**src/rtl/line_mem_pkg.sv**
```systemverilog
// Shared types for the line memory responder: request/response type codes,
// FSM states and the line width.
package line_mem_pkg;

  localparam int LINE_W = 128;

  typedef enum logic [2:0] {
    MEM_READ  = 3'd0,
    MEM_WRITE = 3'd1,
    MEM_INIT  = 3'd2,
    MEM_ERR   = 3'd7
  } mem_type_e;

  typedef enum logic [1:0] {
    S_IDLE,
    S_ACCESS,
    S_RESP
  } state_e;

  // Types 3..7 fall through to read behaviour.
  function automatic logic is_store(input logic [2:0] t);
    return (t == MEM_WRITE) || (t == MEM_INIT);
  endfunction

endpackage

```
**src/rtl/line_mem_array.sv**
```systemverilog
// Line storage: one synchronous write port, one combinational read port.
// Contents are intentionally not reset.
module line_mem_array
  import line_mem_pkg::*;
#(
  parameter int p_num_lines = 16,
  parameter int p_idx_w     = $clog2(p_num_lines)
) (
  input  logic               clk,
  input  logic               i_we,
  input  logic [p_idx_w-1:0] i_widx,
  input  logic [LINE_W-1:0]  i_wdata,
  input  logic [p_idx_w-1:0] i_ridx,
  output logic [LINE_W-1:0]  o_rdata
);

  logic [LINE_W-1:0] r_mem [p_num_lines];

  always_ff @(posedge clk) begin
    if (i_we) r_mem[i_widx] <= i_wdata;
  end

  assign o_rdata = r_mem[i_ridx];

endmodule

```
**src/rtl/line_mem_responder.sv**
```systemverilog
// Latency-configurable 128-bit line memory with val/rdy request/response.
// Define LINE_MEM_RESPONDER_OOB_CHECK_EN to reject addresses above the array.
module line_mem_responder
  import line_mem_pkg::*;
#(
  parameter int p_num_lines = 16,
  parameter int p_latency   = 2
) (
  input  logic              clk,
  input  logic              reset,
  input  logic              memreq_val,
  output logic              memreq_rdy,
  input  logic [2:0]        memreq_type,
  input  logic [7:0]        memreq_opaque,
  input  logic [31:0]       memreq_addr,
  input  logic [LINE_W-1:0] memreq_data,
  output logic              memresp_val,
  input  logic              memresp_rdy,
  output logic [2:0]        memresp_type,
  output logic [7:0]        memresp_opaque,
  output logic [LINE_W-1:0] memresp_data
);

  localparam int IW = $clog2(p_num_lines);

  state_e            r_state;
  state_e            w_next;
  logic              r_alive;
  logic [3:0]        r_cnt;
  logic [2:0]        r_type;
  logic [7:0]        r_opq;
  logic [IW-1:0]     r_idx;
  logic [LINE_W-1:0] r_data;
  logic              r_oob;
  logic [LINE_W-1:0] r_resp_data;

  logic              w_xfer;
  logic              w_req_oob;
  logic              w_unused;
  logic              w_enter;
  logic              w_we;
  logic [2:0]        w_acc_type;
  logic [IW-1:0]     w_acc_idx;
  logic [LINE_W-1:0] w_acc_data;
  logic              w_acc_oob;
  logic [LINE_W-1:0] w_rd_data;

  assign memreq_rdy = r_alive && (r_state == S_IDLE);
  assign w_xfer     = memreq_val && memreq_rdy;

`ifdef LINE_MEM_RESPONDER_OOB_CHECK_EN
  assign w_req_oob = |memreq_addr[31:4+IW];
  assign w_unused  = ^memreq_addr[3:0];
`else
  assign w_req_oob = 1'b0;
  assign w_unused  = ^{memreq_addr[31:4+IW], memreq_addr[3:0]};
`endif

  // With zero latency the access happens on the transfer edge itself,
  // so the request fields are used before they are latched.
  always_comb begin
    w_acc_type = r_type;
    w_acc_idx  = r_idx;
    w_acc_data = r_data;
    w_acc_oob  = r_oob;
    if (r_state == S_IDLE) begin
      w_acc_type = memreq_type;
      w_acc_idx  = memreq_addr[4+IW-1:4];
      w_acc_data = memreq_data;
      w_acc_oob  = w_req_oob;
    end
  end

  always_comb begin
    w_next = r_state;
    unique case (r_state)
      S_IDLE: begin
        if (w_xfer)
          w_next = (p_latency == 0) ? S_RESP : S_ACCESS;
      end
      S_ACCESS: begin
        if (r_cnt == 4'd1) w_next = S_RESP;
      end
      S_RESP: begin
        if (memresp_rdy) w_next = S_IDLE;
      end
      default: w_next = S_IDLE;
    endcase
  end

  assign w_enter = (w_next == S_RESP) && (r_state != S_RESP);
  assign w_we    = w_enter && is_store(w_acc_type) && !w_acc_oob;

  line_mem_array #(
    .p_num_lines (p_num_lines),
    .p_idx_w     (IW)
  ) u_array (
    .clk     (clk),
    .i_we    (w_we),
    .i_widx  (w_acc_idx),
    .i_wdata (w_acc_data),
    .i_ridx  (w_acc_idx),
    .o_rdata (w_rd_data)
  );

  always_ff @(posedge clk or negedge reset) begin
    if (!reset) begin
      r_state     <= S_IDLE;
      r_alive     <= 1'b0;
      r_cnt       <= 4'd0;
      r_type      <= 3'd0;
      r_opq       <= 8'd0;
      r_idx       <= '0;
      r_data      <= '0;
      r_oob       <= 1'b0;
      r_resp_data <= '0;
    end else begin
      r_state <= w_next;
      r_alive <= 1'b1;
      if (w_xfer) begin
        r_cnt  <= 4'(p_latency);
        r_type <= memreq_type;
        r_opq  <= memreq_opaque;
        r_idx  <= memreq_addr[4+IW-1:4];
        r_data <= memreq_data;
        r_oob  <= w_req_oob;
      end else if (r_state == S_ACCESS) begin
        r_cnt <= r_cnt - 4'd1;
      end
      if (w_enter) begin
        if (is_store(w_acc_type) || w_acc_oob)
          r_resp_data <= '0;
        else
          r_resp_data <= w_rd_data;
      end
    end
  end

  assign memresp_val    = (r_state == S_RESP);
  assign memresp_opaque = memresp_val ? r_opq : 8'd0;
  assign memresp_data   = memresp_val ? r_resp_data : '0;
  assign memresp_type   = !memresp_val ? 3'd0 :
                          r_oob ? 3'(MEM_ERR) : r_type;

endmodule

```
**config.mk**
```make
export PLATFORM = ihp-sg13g2
export DESIGN_NAME = line_mem_responder
export DESIGN_NICKNAME = d
export VERILOG_FILES = /design/src/rtl/line_mem_pkg.sv /design/src/rtl/line_mem_array.sv /design/src/rtl/line_mem_responder.sv
export SDC_FILE = /design/constraint.sdc
export NUM_CORES = 2
export LEC_CHECK = 0
export ABC_CLOCK_PERIOD_IN_PS = 2800
export BUFFER_PORTS_ARGS = -buffer_cell sg13g2_buf_2
export CORE_ASPECT_RATIO = 1.2
export CORE_UTILIZATION = 45
export DETAILED_ROUTE_END_ITERATION = 10
export GPL_ROUTABILITY_DRIVEN = 1
export SLEW_MARGIN = 30
export SYNTH_ARGS = -nofsm -noshare
export SYNTH_HDL_FRONTEND = slang
export SYNTH_SLANG_ARGS = --single-unit
```
**constraint.sdc**
```tcl
create_clock -name clk -period 2.8 [get_ports clk]
set_clock_uncertainty 0.05 [all_clocks]
set_input_delay 0.28 -clock clk [delete_from_list [all_inputs] [get_ports clk]]
set_output_delay 0.28 -clock clk [all_outputs]
set_load 0.02 [all_outputs]
```
==> qor.csv <==
stage,metric,value,unit
clocking,H-tree depth,6,
clocking,TritonCTS Buffers,372,
critical_path,WP buf/inv,5,
layout,area grow syn2layout,13.0,%
clocking,clock sinks,2326,
drt,DRT Pass-1 Iters,5,
die,Die Wd,650,um
critical_path,worst-path cell chain,nor2_2 > buf_1 > a21oi_1 > buf_2 > or3_1 > buf_8 > buf_8 > buf_2 > o21ai_1,
drt,routed vias/inst,6.09,
critical_path,Crit Reg-Reg Startpoint,r_state[0],
yosys,top_reg_cell synth,dfrbpq_1,
placement,Final HPWL DP,326,mm
critical_path,Worst Setup Start Kind,flip-flop,
power,Max rail drop VDD,14200,uV
timing,Fin. Hold Viols,0,
die,die area,502000,sq um
flow_run,max_cap viols,0,
layout,nets,13782,
yosys,Synth top cells by count,"2326 x dfrbpq_1, 2179 x o21ai_1, 1600 x nand2_1",
critical_path,R2R depth,9,
critical_path,Worst path slowest cell,or3_1,
timing,Slew Limit Fails,0,
yosys,Synth top area share,55.9,%
timing,Tmin final,2.64,ns
drt,routed vias,83105,
critical_path,critical path arrival,2.91,ns
drt,DRC violations left,0,
die,tapcells inserted,0,
critical_path,type of the worst setup path,flip-flop to flip-flop,
critical_path,family with the most delay on the worst path,buffers and inverters,
placement,dpl cell area,210000,sq um
yosys,Synth area leader,dfrbpq_1,
grt,number of global-route vias before repair,84288,
grt,largest net degree at the start of global routing,17,
drt,"antenna viol nets, final",0,
yosys,sequential fraction of the synthesis area,55.9,%
grt,initial antenna violation count,6,
critical_path,r2r setup slk,0.16,ns
clocking,Clock Latency Late Sink,0.47,ns
critical_path,CP Max Fanout,8,
placement,Cells after DPL,13086,
hold_path,number of cells on the worst hold path,3,
timing,max-fanout violation count,1,
layout,share of layout cells above drive strength 1,12.9,%
run_status,failing checks,max-fanout violations,
grt,GRT Overall Usage,10.5,%
clocking,clock tree buffer depth,4,
die,DIE HEIGHT,772,um
clocking,Worst-path clk slew,0.02,ns
timing,Worst-Margin Slew,0.652,ns
die,Starting Density,45.3,%
yosys,yosys warns,1,
critical_path,crit path capture type,flip-flop,
yosys,Seq cells post-synth,2326,
drt,drt wl/cell,31.2,um
power,leak pwr,15200,nW
critical_path,Worst path max stage delay,0.40,ns
timing,Final TNS setup,0,ns
critical_path,Stages on worst setup path,9,
timing,max_slew headroom,74.0,%
yosys,Syn Inst Count,10110,
timing,hold slack,0.216,ns
layout,Finished Layout Cells,13636,
critical_path,Worst EP required,3.07,ns
power,power density over cell area,455,nW/um^2
grt,GRT overflow,0,
critical_path,FF-to-FF End,u_array.r_mem[5][73],
timing,setup violators final,0,
drt,Initial DRC Count,4606,
timing,Tcrit/Tclk final,94.3,%
layout,post-route design area,230000,sq um
yosys,Netlist cell types,33,
die,row cnt,194,
critical_path,CP startpoint,r_state[0],
clocking,Clock Tree Root,buf_16,
drt,Detailed Route WL,426,mm
die,Core ar.,450000,sq um
hold_path,Hold Crit Class,input port to flip-flop,
yosys,"top cells by area, synth","dfrbpq_1 56%, o21ai_1 9.7%, buf_16 7.0%",
timing,RSZ-0062 raised after global routing,no,
placement,Port Buffers,287,
yosys,Avg Inst Size Synth,20.2,sq um
die,I/O pin cnt,316,
grt,global-route wire length before repair,632,mm
clocking,CTS tree,built,
timing,f_max,379,MHz
critical_path,worst setup path endpoint,u_array.r_mem[5][73],
run_status,outcome,"finished, violations left",
placement,routability cong.,0.493,
yosys,top-count cell post-synth,dfrbpq_1,
yosys,mapped cell area,204000,sq um
-- state kept, by name, indices dropped and copies added, names as in the netlist --
register,count
r_alive,1
r_cnt,4
r_data,128
r_idx,4
r_opq,8
r_resp_data,128
r_state,2
r_type,3
u_array.r_mem,2048
-- kinds of logic after synthesis --
family	count (synthesis)	synth area share (%)
flip-flops	2326	55.9
XOR/XNOR	4	0.0285
multiplexers	145	1.29
buffers and inverters	1150	13.1
AND/OR/NAND/NOR	2633	11.7
other	1	0.00356
AO/OA/AOI/OAI	3851	18.0
-- worst min-delay path: stages --
cell and delay [ns]:
buf_2 0.06, nand2_1 0.17, mux2_1 0.17
-- cells in the final DEF (no fill, tap or decap), types with 2 or more instances in the layout --
cell,netlist,final
a22oi_1,1024,1024
nor2b_1,7,7
buf_8,246,82
nor2_1,5,4
a21oi_2,3,3
xnor2_1,4,4
nor2_2,1,2
tiehi,1,2049
nor4_2,129,129
o21ai_1,2179,2179
nand2_2,580,580
buf_4,312,52
or3_1,18,17
mux2_2,2,2
dlygate4sd3_1,0,147
nand2_1,1600,1600
buf_2,73,505
buf_16,314,402
nor3_1,5,5
nand3_1,2,2
a21oi_1,644,644
nor3_2,2,2
mux2_1,143,143
dfrbpq_1,2326,2326
buf_1,204,1437
and2_1,276,276
nand2b_1,3,3
-- area by class of cell --
class                   instances  area (sq um)
clock inverters                 1          7.26
multi-input cells            6633         63300
flip-flops and latches       2326        114000
fillers                     24606        220000
tie cells                    2049         14900
repair buffers               2224         20100
diodes                          1          5.44
inverters                       1          5.44
clock buffers                 401         18200
-- per-stage QoR --
stage	total power, W	setup WS, ns	util [%]
floorplan	0.0691	1.29	-
global placement	0.0731	0.128	46.6
detailed placement	0.0736	0.0696	46.6
CTS	0.105	0.0524	51.2
global route	0.108	0.0249	51.2
finish	0.105	0.159	51.2
-- timing repair --
action | CTS | global route
hold endpoints to repair | 239 | 0
resized for setup | 0 | 3
hold buffers | 147 | 0
setup endpoints to repair | 0 | 29
setup buffers | 0 | 0
-- per-layer routing --
metal | global-route usage (%) | vias to the layer above | wire [um]
Metal5 | 0 | - | 209
Metal4 | 0.232 | 22 | 13900
Metal3 | 17.0 | 1809 | 187000
Metal2 | 25.6 | 39006 | 224000
Metal1 | - | 42268 | -
-- worst min path at each step --
stage | start | end | slack [ns]
2_1_floorplan | r_resp_data[0] | r_resp_data[0] | 0.21
3_3_place_gp | u_array.r_mem[7][60] | u_array.r_mem[7][60] | 0.22
3_5_place_dp | u_array.r_mem[3][99] | u_array.r_mem[3][99] | 0.23
4_1_cts | memreq_val | r_data[63] | 0.06
5_1_grt | memreq_val | r_data[63] | 0.07
6_report | memreq_val | r_data[63] | 0.22
-- power by group --
group / internal (W) / switching (W) / total [W]
clock network: 0.0208 / 0.0104 / 0.0312
registers: 0.0525 / 0.00199 / 0.0545
logic: 0.00513 / 0.0139 / 0.0190
total: 0.0785 / 0.0263 / 0.105
Note: power is estimated with default switching activity, not from simulation.
